===== config.mk =====
export PLATFORM = ihp-sg13g2
export DESIGN_NAME = midi_uart_rx
export DESIGN_NICKNAME = d
export VERILOG_FILES = /design/src/rtl/midi_uart_rx.sv
export SDC_FILE = /design/constraint.sdc
export NUM_CORES = 1
export LEC_CHECK = 0
export ABC_CLOCK_PERIOD_IN_PS = 3850
export BUFFER_PORTS_ARGS = -buffer_cell sg13g2_buf_2
export CORE_UTILIZATION = 44
export DETAILED_ROUTE_END_ITERATION = 12
export SLEW_MARGIN = 10
export SYNTH_ARGS = -nofsm -noshare
export SYNTH_HDL_FRONTEND = slang
export SYNTH_SLANG_ARGS = --single-unit

===== constraint.sdc =====
create_clock -name CLK -period 3.85 [get_ports CLK]
set_input_delay 0.77 -clock CLK [delete_from_list [all_inputs] [get_ports CLK]]
set_output_delay 0.77 -clock CLK [all_outputs]
set_load 0.05 [all_outputs]

===== src/rtl/midi_uart_rx.sv =====
// midi_uart_rx
// -----------------------------------------------------------------------------
// MIDI input-port receiver: 8N1, idle-high asynchronous line to parallel bytes.
// The line is oversampled 16x and each bit is decided by a 3-sample majority
// taken around the middle of the bit.
//
// Parameters:
//   CLK_FREQ  CLK frequency in Hz
//   BAUD      line bit rate (31 250 for MIDI)
//
// Ports:
//   CLK   in   system clock
//   RST   in   synchronous active-high reset
//   CE    in   clock enable of the downstream consumer (only clears DV)
//   RX    in   asynchronous serial line, idle high
//   DATA  out  last correctly framed byte, held until the next good byte
//   DV    out  new byte available, held until the first CE-qualified edge
//   FERR  out  one-CLK pulse on a stop-bit framing error
//   BUSY  out  high while a frame is in progress (START, BITS, STOP)
// -----------------------------------------------------------------------------
module midi_uart_rx #(
  parameter int CLK_FREQ = 50_000_000,
  parameter int BAUD     = 31_250
) (
  input  logic       CLK,
  input  logic       RST,
  input  logic       CE,
  input  logic       RX,
  output logic [7:0] DATA,
  output logic       DV,
  output logic       FERR,
  output logic       BUSY
);

  localparam int DIV = CLK_FREQ / (16 * BAUD);
  localparam int DW  = (DIV > 1) ? $clog2(DIV) : 1;
  localparam logic [DW-1:0] DIV_LAST = DW'(DIV - 1);

  // A divider below 2 cannot produce distinct oversampling ticks.
  if (DIV < 2) begin : g_div_check
    $error("midi_uart_rx: CLK_FREQ/(16*BAUD) must be at least 2");
  end

  typedef enum logic [2:0] {
    S_WAIT_IDLE = 3'd0,
    S_IDLE      = 3'd1,
    S_START     = 3'd2,
    S_BITS      = 3'd3,
    S_STOP      = 3'd4
  } state_t;

  function automatic logic maj3(input logic a, input logic b, input logic c);
    return (a & b) | (a & c) | (b & c);
  endfunction

  logic [1:0]    sync_r;
  logic          rx_s;
  state_t        state_r;
  logic [DW-1:0] div_cnt_r;
  logic [3:0]    sc_r;
  logic [2:0]    bit_idx_r;
  logic [7:0]    shift_r;
  logic [1:0]    samp_r;     // samples taken at sc = 7 and sc = 8
  logic          tick_s;
  logic          decide_s;
  logic          bit_end_s;
  logic          maj_s;

  // Two-stage synchronizer for the asynchronous line, resetting to idle-high.
  always_ff @(posedge CLK) begin
    if (RST) begin
      sync_r <= 2'b11;
    end else begin
      sync_r <= {sync_r[0], RX};
    end
  end

  assign rx_s      = sync_r[1];
  assign tick_s    = (div_cnt_r == DIV_LAST);
  assign decide_s  = tick_s && (sc_r == 4'd9);
  assign bit_end_s = tick_s && (sc_r == 4'd15);
  // Third vote is the live sample at the sc = 9 tick.
  assign maj_s     = maj3(samp_r[0], samp_r[1], rx_s);

  // Frame FSM with oversampling counters and registered outputs.
  always_ff @(posedge CLK) begin
    if (RST) begin
      state_r   <= S_WAIT_IDLE;
      div_cnt_r <= {DW{1'b0}};
      sc_r      <= 4'd0;
      bit_idx_r <= 3'd0;
      shift_r   <= 8'h00;
      samp_r    <= 2'b00;
      DATA      <= 8'h00;
      DV        <= 1'b0;
      FERR      <= 1'b0;
      BUSY      <= 1'b0;
    end else begin
      FERR <= 1'b0;

      if (tick_s) begin
        div_cnt_r <= {DW{1'b0}};
        sc_r      <= sc_r + 4'd1;
        if (sc_r == 4'd7) begin
          samp_r[0] <= rx_s;
        end
        if (sc_r == 4'd8) begin
          samp_r[1] <= rx_s;
        end
      end else begin
        div_cnt_r <= div_cnt_r + DW'(1);
      end

      // A set in the STOP branch below overrides this clear on the same edge.
      if (CE) begin
        DV <= 1'b0;
      end

      case (state_r)
        S_WAIT_IDLE: begin
          if (rx_s) begin
            state_r <= S_IDLE;
          end
        end
        S_IDLE: begin
          if (!rx_s) begin
            // Restart the divider so the tick phase follows the start edge.
            state_r   <= S_START;
            sc_r      <= 4'd0;
            div_cnt_r <= {DW{1'b0}};
            BUSY      <= 1'b1;
          end
        end
        S_START: begin
          if (decide_s && maj_s) begin
            state_r <= S_IDLE;
            BUSY    <= 1'b0;
          end else if (bit_end_s) begin
            state_r   <= S_BITS;
            bit_idx_r <= 3'd0;
          end
        end
        S_BITS: begin
          if (decide_s) begin
            shift_r <= {maj_s, shift_r[7:1]};
          end
          if (bit_end_s) begin
            if (bit_idx_r == 3'd7) begin
              state_r <= S_STOP;
            end else begin
              bit_idx_r <= bit_idx_r + 3'd1;
            end
          end
        end
        S_STOP: begin
          // Leave at mid stop bit so a back-to-back start edge is not missed.
          if (decide_s) begin
            BUSY <= 1'b0;
            if (maj_s) begin
              DATA    <= shift_r;
              DV      <= 1'b1;
              state_r <= S_IDLE;
            end else begin
              FERR    <= 1'b1;
              state_r <= S_WAIT_IDLE;
            end
          end
        end
        default: begin
          state_r <= S_WAIT_IDLE;
          BUSY    <= 1'b0;
        end
      endcase
    end
  end

endmodule


===== ihp-sg13g2_excerpts/config.mk =====
# From ihp-sg13g2/config.mk (excerpt)
# The design's config.mk overrides what is set with ?=.
export DONT_USE_CELLS += \
sg13g2_lgcp_1 \
sg13g2_sighold \
sg13g2_slgcp_1 \
sg13g2_dfrbp_2
export CORE_MARGIN ?= 17.5
export PLACE_DENSITY ?= 0.65
export MIN_ROUTING_LAYER    ?= Metal2
export MAX_ROUTING_LAYER    ?= Metal5

===== ihp-sg13g2_excerpts/tech.lef =====
# From ihp-sg13g2/lef/sg13g2_tech.lef (excerpt)
LAYER Metal1
  TYPE ROUTING ;
  DIRECTION HORIZONTAL ;
  PITCH 0.42 ;
  WIDTH 0.16 ;
END Metal1
LAYER Metal2
  TYPE ROUTING ;
  DIRECTION VERTICAL ;
  PITCH 0.48 ;
  WIDTH 0.20 ;
END Metal2
LAYER Metal3
  TYPE ROUTING ;
  DIRECTION HORIZONTAL ;
  PITCH 0.42 ;
  WIDTH 0.20 ;
END Metal3
LAYER Metal4
  TYPE ROUTING ;
  DIRECTION VERTICAL ;
  PITCH 0.48 ;
  WIDTH 0.20 ;
END Metal4
LAYER Metal5
  TYPE ROUTING ;
  DIRECTION HORIZONTAL ;
  PITCH 0.42 ;
  WIDTH 0.20 ;
END Metal5
# From ihp-sg13g2/lef/sg13g2_stdcell.lef (excerpt)
SITE CoreSite
  CLASS CORE ;
  SIZE 0.48 BY 3.78 ;
END CoreSite

===== ihp-sg13g2_excerpts/setRC.tcl =====
# From ihp-sg13g2/setRC.tcl (excerpt)
# Resistance in kohm and capacitance in pF, per um of wire. Final timing uses extracted values instead.
set_layer_rc -layer Metal2 -resistance 2.53519E-03 -capacitance 1.69121E-04
set_layer_rc -layer Metal3 -resistance 1.54329E-03 -capacitance 1.82832E-04
set_layer_rc -layer Metal4 -resistance 6.31424E-04 -capacitance 1.66454E-04
set_layer_rc -layer Metal5 -resistance 6.84051E-04 -capacitance 8.57431E-05
set_wire_rc -signal -resistance 2.07259E-03 -capacitance 1.73072E-04
set_wire_rc -clock -resistance 2.48603E-03 -capacitance 1.44812E-04

===== ihp-sg13g2_excerpts/cells.lib =====
/* An excerpt, not the whole library; the values are those that the flow read. Cells: for some kinds
   of gate, the type with the most instances after synthesis. It also covers part of the worst setup
   path after layout. Delay tables are given for some arcs of that path. Other cells, attributes and
   tables are omitted. */
/* ihp-sg13g2/lib/sg13g2_stdcell_typ_1p20V_25C.lib */
library (sg13g2_stdcell_typ_1p20V_25C) {
  delay_model : table_lookup;
  capacitive_load_unit (1,pf);
  leakage_power_unit : "1pW";
  time_unit : "1ns";
  voltage_unit : "1V";
  input_threshold_pct_fall : 50;
  input_threshold_pct_rise : 50;
  nom_temperature : 25;
  nom_voltage : 1.2;
  output_threshold_pct_fall : 50;
  output_threshold_pct_rise : 50;
  slew_lower_threshold_pct_fall : 20;
  slew_lower_threshold_pct_rise : 20;
  slew_upper_threshold_pct_fall : 80;
  slew_upper_threshold_pct_rise : 80;
  operating_conditions (sg13g2_stdcell_typ_1p20V_25C) {
    process : 1;
    temperature : 25;
    voltage : 1.2;
  }
  lu_table_template (TIMING_DELAY_7x7ds1) {
    variable_1 : input_net_transition;
    variable_2 : total_output_net_capacitance;
  }
  cell (sg13g2_a21oi_1) {
    area : 9.072;
    cell_leakage_power : 114.477;
    pin (Y) {
      direction : "output";
      function : "!((A1*A2)+B1)";
    }
    pin (A1) {
      direction : "input";
      capacitance : 0.00301392;
    }
    pin (A2) {
      direction : "input";
      capacitance : 0.00304949;
    }
    pin (B1) {
      direction : "input";
      capacitance : 0.00287829;
    }
  }
  cell (sg13g2_buf_1) {
    area : 7.2576;
    pin (X) {
      direction : "output";
      function : "A";
      timing () {
        related_pin : "A";
        timing_sense : positive_unate;
        timing_type : combinational;
        cell_fall (TIMING_DELAY_7x7ds1) {
          index_1 ("0.0186, 0.0966, 0.174, 0.3294, 0.6408, 1.263, 2.5074");
          index_2 ("0.001, 0.0234, 0.039, 0.0648, 0.108, 0.18, 0.3");
          values ( \
            "0.0526983, 0.107891, 0.142774, 0.200168, 0.296146, 0.455843, 0.722237", \
            "0.0854813, 0.142136, 0.177085, 0.234525, 0.330515, 0.491617, 0.756459", \
            "0.105421, 0.163464, 0.198522, 0.256115, 0.352066, 0.511884, 0.778005", \
            "0.132725, 0.194589, 0.229552, 0.287209, 0.383192, 0.54323, 0.809102", \
            "0.16867, 0.237272, 0.27227, 0.32979, 0.425438, 0.585066, 0.851331", \
            "0.212305, 0.292907, 0.329177, 0.387075, 0.482603, 0.641712, 0.908017", \
            "0.262584, 0.362418, 0.402889, 0.463657, 0.559591, 0.719389, 0.985341" \
          );
        }
      }
    }
    pin (A) {
      direction : "input";
      capacitance : 0.00226339;
    }
  }
  cell (sg13g2_dfrbpq_1) {
    area : 48.9888;
    cell_leakage_power : 510.516;
    pin (Q) {
      direction : "output";
      function : "IQ";
    }
    pin (CLK) {
      direction : "input";
      capacitance : 0.00276968;
    }
    pin (D) {
      direction : "input";
      capacitance : 0.00141962;
    }
    pin (RESET_B) {
      direction : "input";
      capacitance : 0.00508666;
    }
    ff (IQ,IQN) {
      clear : "RESET_B'";
      clocked_on : "CLK";
      next_state : "D";
    }
  }
  cell (sg13g2_mux2_1) {
    area : 18.144;
    cell_leakage_power : 246.339;
    pin (X) {
      direction : "output";
      function : "(!S*A0)+(S*A1)";
    }
    pin (A0) {
      direction : "input";
      capacitance : 0.00278055;
    }
    pin (A1) {
      direction : "input";
      capacitance : 0.00288461;
    }
    pin (S) {
      direction : "input";
      capacitance : 0.00505031;
    }
  }
  cell (sg13g2_nand2_1) {
    area : 7.2576;
    cell_leakage_power : 81.2456;
    pin (Y) {
      direction : "output";
      function : "!(A*B)";
    }
    pin (A) {
      direction : "input";
      capacitance : 0.00288593;
    }
    pin (B) {
      direction : "input";
      capacitance : 0.00297812;
    }
  }
  cell (sg13g2_nor2_1) {
    area : 7.2576;
    cell_leakage_power : 82.9235;
    pin (Y) {
      direction : "output";
      function : "!(A+B)";
    }
    pin (A) {
      direction : "input";
      capacitance : 0.00304068;
    }
    pin (B) {
      direction : "input";
      capacitance : 0.00291906;
    }
  }
  cell (sg13g2_nor3_1) {
    area : 9.072;
    pin (Y) {
      direction : "output";
      function : "!(A+B+C)";
      timing () {
        related_pin : "A";
        timing_sense : negative_unate;
        timing_type : combinational;
        cell_rise (TIMING_DELAY_7x7ds1) {
          index_1 ("0.0186, 0.0966, 0.174, 0.3294, 0.6408, 1.263, 2.5074");
          index_2 ("0.001, 0.0234, 0.039, 0.0648, 0.108, 0.18, 0.3");
          values ( \
            "0.0767666, 0.275602, 0.412142, 0.637529, 1.01487, 1.64369, 2.69153", \
            "0.10234, 0.302984, 0.439952, 0.666129, 1.04405, 1.67329, 2.72087", \
            "0.117871, 0.324683, 0.461865, 0.68812, 1.06613, 1.6956, 2.74491", \
            "0.138629, 0.36402, 0.503558, 0.730314, 1.10864, 1.73853, 2.78774", \
            "0.162883, 0.429912, 0.579687, 0.813857, 1.19485, 1.82446, 2.87327", \
            "0.189889, 0.530382, 0.701577, 0.958264, 1.3575, 1.99605, 3.04455", \
            "0.23146, 0.67351, 0.885641, 1.18532, 1.63072, 2.31122, 3.38852" \
          );
        }
      }
    }
    pin (A) {
      direction : "input";
      capacitance : 0.00301098;
    }
    pin (B) {
      direction : "input";
      capacitance : 0.00302226;
    }
    pin (C) {
      direction : "input";
      capacitance : 0.00289876;
    }
  }
}

### Word level (Yosys, flattened, before mapping)

Index checks and enable logic that the tools add are counted.

| operators by class | value |
|---|---|
| multipliers | 0 |
| shifts and indexed selects | 0 |
| bitwise gates (word level) | 8 |
| equality and inequality tests | 20 |
| magnitude comparators | 0 |
| $add $sub $neg | 3 |
| div/mod/pow operators | 0 |
| muxes and demuxes | 29 |
| reductions and logical operators | 14 |

Operator list:

| operator | number |
|---|---|
| $mux W3 | 11 |
| $mux W7 | 3 |
| $ne A2 B2 Y1 const B | 9 |
| $pmux W3 S5 | 1 |
| $eq A4 B4 Y1 const B | 3 |
| $mux W4 | 3 |
| $mux W1 | 9 |
| $add A7 B1 Y7 const B | 1 |
| $eq A7 B7 Y1 const B | 1 |
| $eq A3 B2 Y1 const B | 2 |
| $eq A3 B3 Y1 const B | 2 |
| $pmux W3 S2 | 1 |
| $reduce_and A2 Y1 | 3 |
| $reduce_and A6 Y1 | 1 |
| $reduce_and A5 Y1 | 1 |
| $add A4 B1 Y4 const B | 1 |
| $eq A4 B3 Y1 const B | 1 |
| $pmux W1 S4 | 1 |
| $reduce_and A4 Y1 | 1 |
| $add A3 B1 Y3 const B | 1 |
| $and A1 B1 Y1 | 3 |
| $eq A3 B1 Y1 const B | 1 |
| $logic_and A1 B1 Y1 | 3 |
| $logic_not A3 Y1 | 1 |
| 7 further kinds | 10 |

| word-level totals | value |
|---|---|
| ROM bits | 0 |
| output and inout port bits | 11 |
| memories kept | 0 |
| word-level logic and storage cells | 86 |
| register bits after elaboration | 40 |
| memory bits (writable) | 0 |
| bits of input ports | 4 |
| latch bits | 0 |

### Longest topological paths before layout

| depth | value |
|---|---|
| word-level depth | 6 |
| depth in mapped cells | 7 |
| mapped depth without buffers | 5 |

### Least setup slack after synthesis

Ideal clock, no wire load.

| timing | value |
|---|---|
| path type | input to register |
| from | input RST |
| to | register div_cnt_r[2] |
| library setup time | 0.121 ns |
| stages | 4 |
| arrival time | 1.161 ns |
| data required time | 3.729 ns |
| slack | 2.568 ns |
| path buffers | 1 |
| cell sequence | a21o_1 buf_1 nand2b_1 nor2_1 |

RTL lines:

| what | RTL line | RTL |
|---|---|---|
| from (decl) | 26 | `input logic RST,` |
| to (signal assigned) | 89 | `div_cnt_r <= {DW{1'b0}};` |
| to (signal assigned) | 102 | `div_cnt_r <= {DW{1'b0}};` |
| to (signal assigned) | 111 | `div_cnt_r <= div_cnt_r + DW'(1);` |
| to (decl) | 59 | `logic [DW-1:0] div_cnt_r;` |

### Final worst setup path

| timing | value |
|---|---|
| from | register state_r[2] |
| to | register DATA[1] |

| on the way | value |
|---|---|
| word-level cells in the longest chain between the ends | 2 |

Ends and longest elaborated chain:

| what | RTL line | RTL |
|---|---|---|
| from (decl) | 58 | `state_t state_r;` |
| from (signal assigned) | 88 | `state_r <= S_WAIT_IDLE;` |
| from (signal assigned) | 122 | `state_r <= S_IDLE;` |
| from (signal assigned) | 128 | `state_r <= S_START;` |
| $eq A3 B3 Y1 | 119 | `case (state_r)` |
| $reduce_and A3 Y1 (no line) | n/a |  |
| to (signal assigned) | 160 | `DATA <= shift_r;` |
| to (decl) | 29 | `output logic [7:0] DATA,` |

Every way passes these cells.
A chain may end at the register's enable or synchronous reset.

### The excerpt's cells in the synthesized netlist

Instances and area:

| library cell | number | area (um^2) |
|---|---|---|
| dfrbpq_1 | 40 | 1959.6 |
| nand2_1 | 23 | 166.9 |
| nor2_1 | 22 | 159.7 |
| a21oi_1 | 16 | 145.2 |
| mux2_1 | 10 | 181.4 |
| buf_1 | 8 | 58.1 |
| nor3_1 | 4 | 36.3 |
| types not in the excerpt (23) | 86 | 918.1 |
| all cells | 209 | 3625.2 |

### Worst setup path after layout, arc by arc

Extracted parasitics: loads include the wires, and delays are computed at the effective capacitance, not at the whole load.

| start of the path | value |
|---|---|
| path type | register to register |
| clock arrival at the launching flip-flop | 0.2219 ns |

Arcs:

| library cell | arc | edge in and out | input wire delay (ns) | input transition (ns) | fanout | output load (pF) | cell delay (ns) |
|---|---|---|---|---|---|---|---|
| dfrbpq_1 | CLK to Q | rise to rise | 0.0000 | 0.0389 | 5 | 0.0187 | 0.2178 |
| inv_1 | A to Y | rise to fall | 0.0002 | 0.0837 | 5 | 0.0193 | 0.0968 |
| nor3_1 | A to Y | fall to rise | 0.0001 | 0.0793 | 3 | 0.0170 | 0.2392 |
| nand4_1 | B to Y | rise to fall | 0.0002 | 0.2414 | 5 | 0.0327 | 0.4100 |
| buf_1 | A to X | fall to fall | 0.0003 | 0.3871 | 5 | 0.0328 | 0.2235 |
| mux2_1 | S to X | fall to rise | 0.0003 | 0.1105 | 1 | 0.0025 | 0.1573 |
| nor2b_1 | B_N to Y | rise to rise | 0.0000 | 0.0310 | 1 | 0.0031 | 0.0896 |

| at the end point | value |
|---|---|
| arrival time | 1.6572 ns |
| data required time | 3.9505 ns |
| slack | 2.2933 ns |

==> impl_metrics.py <==
metrics = {
    "cts": {
        "cts-resized-gates": 0,
        "tritoncts_clock_tree": "built",
        "clock_tree.htree_level_count": 3,
        "ctsHoldBuffers": 0,
        "clkTransAtPathRegs_ns": 0.04,
        "cts_buffers": 9,
        "worstSkewPairLatency_ns": 0.23,
        "ctsLongestPathBuffers": 2,
        "cts_sinks": 40,
        "clock_tree.root_cell": "buf_4",
        "postCtsSetupBuffers": 0,
    },
    "timing": {
        "slew_headroom_pct": 84.56,
        "timing.final.setup_violations": 0,
        "setup_tns_final_ns": 0,
        "layout_worst_path_cycle_share_pct": 40.43,
        "fmaxAchievable_mhz": 642.4,
        "fanout_violations": 0,
        "final-hold-violation-count": 0,
        "period_minus_slack_ns": 1.557,
        "rsz0062_at_grt": "no",
        "maxSlewViolCount": 0,
        "max_slew.worst_pin.slew_ns": 0.3871,
        "fin_worst_skew_ns": 0.005569,
    },
    "power_and_ir_drop": {
        "p_total_mw": 0.7671,
        "irDropWorstVdd_v": 0.001780,
        "cellLeakagePower_nw": 238.7,
        "pwr_density_cell_mw_per_mm2": 184.5,
    },
    "layout": {
        "layout-drive-gt1-share_pct": 9.594,
        "antenna_cells_inserted": 0,
        "layout_area_growth_over_synthesis_pct": 14.71,
        "postLayoutCoreUtil_pct": 53.01,
        "nNetsFinal": 277,
        "layout.cells.most_common_list": "dfrbpq_1, tiehi, nand2_1",
    },
    "run": {
        "timing.max_cap.violations": 0,
    },
    "global_routing": {
        "via_count_of_the_first_global_routing_pass": 1534,
        "track_usage_pct": 5.007,
        "globalRoute.totalOverflow": 0,
        "maximum_number_of_pins_on_one_net_before_global_route_repair": 9,
        "antenna_violations_before_repair": 0,
        "global_route_wire_length_before_repair_um": 8632,
    },
    "synthesis": {
        "seq_area_frac_synth_pct": 54.05,
        "ys_warn_count": 1,
        "synthesis.area_per_instance_um2": 17.35,
        "xor_xnor_fraction_of_synth_area_pct": 3.604,
        "synth-compound-area-share_pct": 7.558,
        "netlist_area_before_placement_mm2": 0.003625,
        "share_of_synthesized_area_spent_on_multiplexers_pct": 5.005,
        "post_synth_num_cell_types": 30,
        "postSynthRegisterBits": 40,
        "synth_ff_type": "dfrbpq_1",
        "post_synth_inst_count": 209,
        "synth-simple-area-share_pct": 26.38,
        "synth_comb_area_leader": "simple AND/OR/NAND/NOR gates",
    },
    "detailed_routing": {
        "dr.max_layer_used": "Metal4",
        "drt-total-wl_um": 5309,
        "wirelength_metal2_um": 2681,
        "route.metal3.wl_um": 2583,
        "metal4RoutedLength_um": 44,
        "avgViaCountPerCell": 5.435,
        "routed_wire_length_per_instance_um": 19.59,
        "num_vias": 1473,
        "detail_route.drc_violations": 0,
        "drt-pass1-iter-count": 4,
        "initial_drc_count": 62,
        "final_antenna_net_count": 0,
    },
    "floorplanning": {
        "core_region_area_mm2": 0.007845,
        "die_h_um": 125.8,
        "die_w_um": 125.8,
        "floorplan.initialDensity_pct": 46.21,
        "die-area_mm2": 0.01582,
        "placementRows": 23,
        "io-pin-count": 15,
        "tap_cells": 0,
    },
    "worst_setup_path": {
        "cp-start-kind": "flip-flop",
        "timing.reg2reg.setup_slack_ns": 2.29,
        "worstReg2RegStart": "state_r[2]",
        "setup.worst_path.end_class": "flip-flop",
        "setup.worst_path.class": "reg -> reg",
        "worstRegToRegCells": 6,
        "required_ns": 3.95,
        "crit-reg2reg-capture": "DATA[1]",
        "cp_max_fo": 5,
        "critical_path_arrival_ns": 1.66,
    },
    "worst_hold_path": {
        "hp-class": "reg -> reg",
        "worstHoldStart": "shift_r[0]",
        "worst_hold_path.endpoint": "shift_r[0]",
        "whs_path_depth": 2,
    },
    "place": {
        "gpl.final_weighted_congestion": 0.4593,
        "port-buffer-count": 14,
        "detailedPlacementHpwl_um": 3970,
    },
    "status": {
        "outcome": "completed",
    },
}
## critical path, stage by stage, from the launching register on
cell      delay [ns]
dfrbpq_1        0.22
inv_1           0.10
nor3_1          0.24
nand4_1         0.41
buf_1           0.22
mux2_1          0.16
nor2b_1         0.09
## cell families (layout without fill, tap and decap cells)
family          count (synthesis)  in the layout
buf+inv                        17             40
simple gates                  105            105
xor+xnor                        9              9
compound gates                 27             27
flops                          40             40
mux                            10             10
other cells                     1             40
## through the flow
step                      hold WS [ns]  instance area [µm²]  instances  setup slack, ns
final                           0.2984                 4159        271            2.293
after global placement          0.2877                 4028        262            2.271
after floorplan                 0.2665                 3908        248            2.568
after global routing            0.3221                 4159        271            2.075
after detailed placement        0.2904                 4028        262            2.251
after CTS                       0.3029                 4159        271            2.242
## where the power goes
part           switching [mW]  internal (mW)  total, mW
registers             0.00375          0.565      0.569
logic                  0.0155        0.00783     0.0234
clock network          0.0888         0.0856      0.175
total                   0.108          0.659      0.767
## flip-flops by register name (all words and copies together) (netlist names)
register   flops
shift_r        8
DV             1
BUSY           1
div_cnt_r      7
samp_r         2
state_r        3
sync_r         2
sc_r           4
bit_idx_r      3
FERR           1
DATA           8
## final cells by class
class                      count  area [µm²]
fill                         470        3687
sequential                    40        1960
multi-input combinational    151        1542
tie                           40       290.3
timing repair buffer          23       192.3
clock buffer                   9       130.6
inverter                       8       43.55
## Yosys cell counts, types with 2 or more instances
library cell / instances / share of area, %
nor4_1: 2 / 0.60
or3_1: 2 / 0.70
nand4_1: 5 / 1.5
dfrbpq_1: 40 / 54
and2_1: 4 / 1.0
nor2b_1: 14 / 3.5
nand3_1: 8 / 2.0
inv_1: 8 / 1.2
a21o_1: 2 / 0.70
buf_1: 8 / 1.6
xnor2_1: 6 / 2.4
nand3b_1: 3 / 1.1
a221oi_1: 4 / 1.6
or2_1: 4 / 1.0
and3_1: 5 / 1.8
nand2_1: 23 / 4.6
nand2b_1: 4 / 1.0
a21oi_1: 16 / 4.0
mux2_1: 10 / 5.0
xor2_1: 3 / 1.2
nor2_1: 22 / 4.4
nor3_1: 4 / 1.0
o21ai_1: 5 / 1.3
## routing by layer
layer   track usage (%)  vias up
Metal1                -      824
Metal4                0        0
Metal5                0        -
Metal3            8.590        8
Metal2            11.80      641
## worst max path at each step
stage | end | slack, ns | cells past startpoint | from
3_3_place_gp | shift_r[5] | 2.27 | 5 | RST
6_report | DATA[1] | 2.29 | 6 | state_r[2]
5_1_grt | DATA[4] | 2.07 | 6 | state_r[2]
4_1_cts | DATA[3] | 2.24 | 6 | state_r[2]
3_5_place_dp | DATA[3] | 2.25 | 6 | state_r[2]
2_1_floorplan | div_cnt_r[2] | 2.57 | 4 | RST
Note: power is estimated with default switching activity, not from simulation.
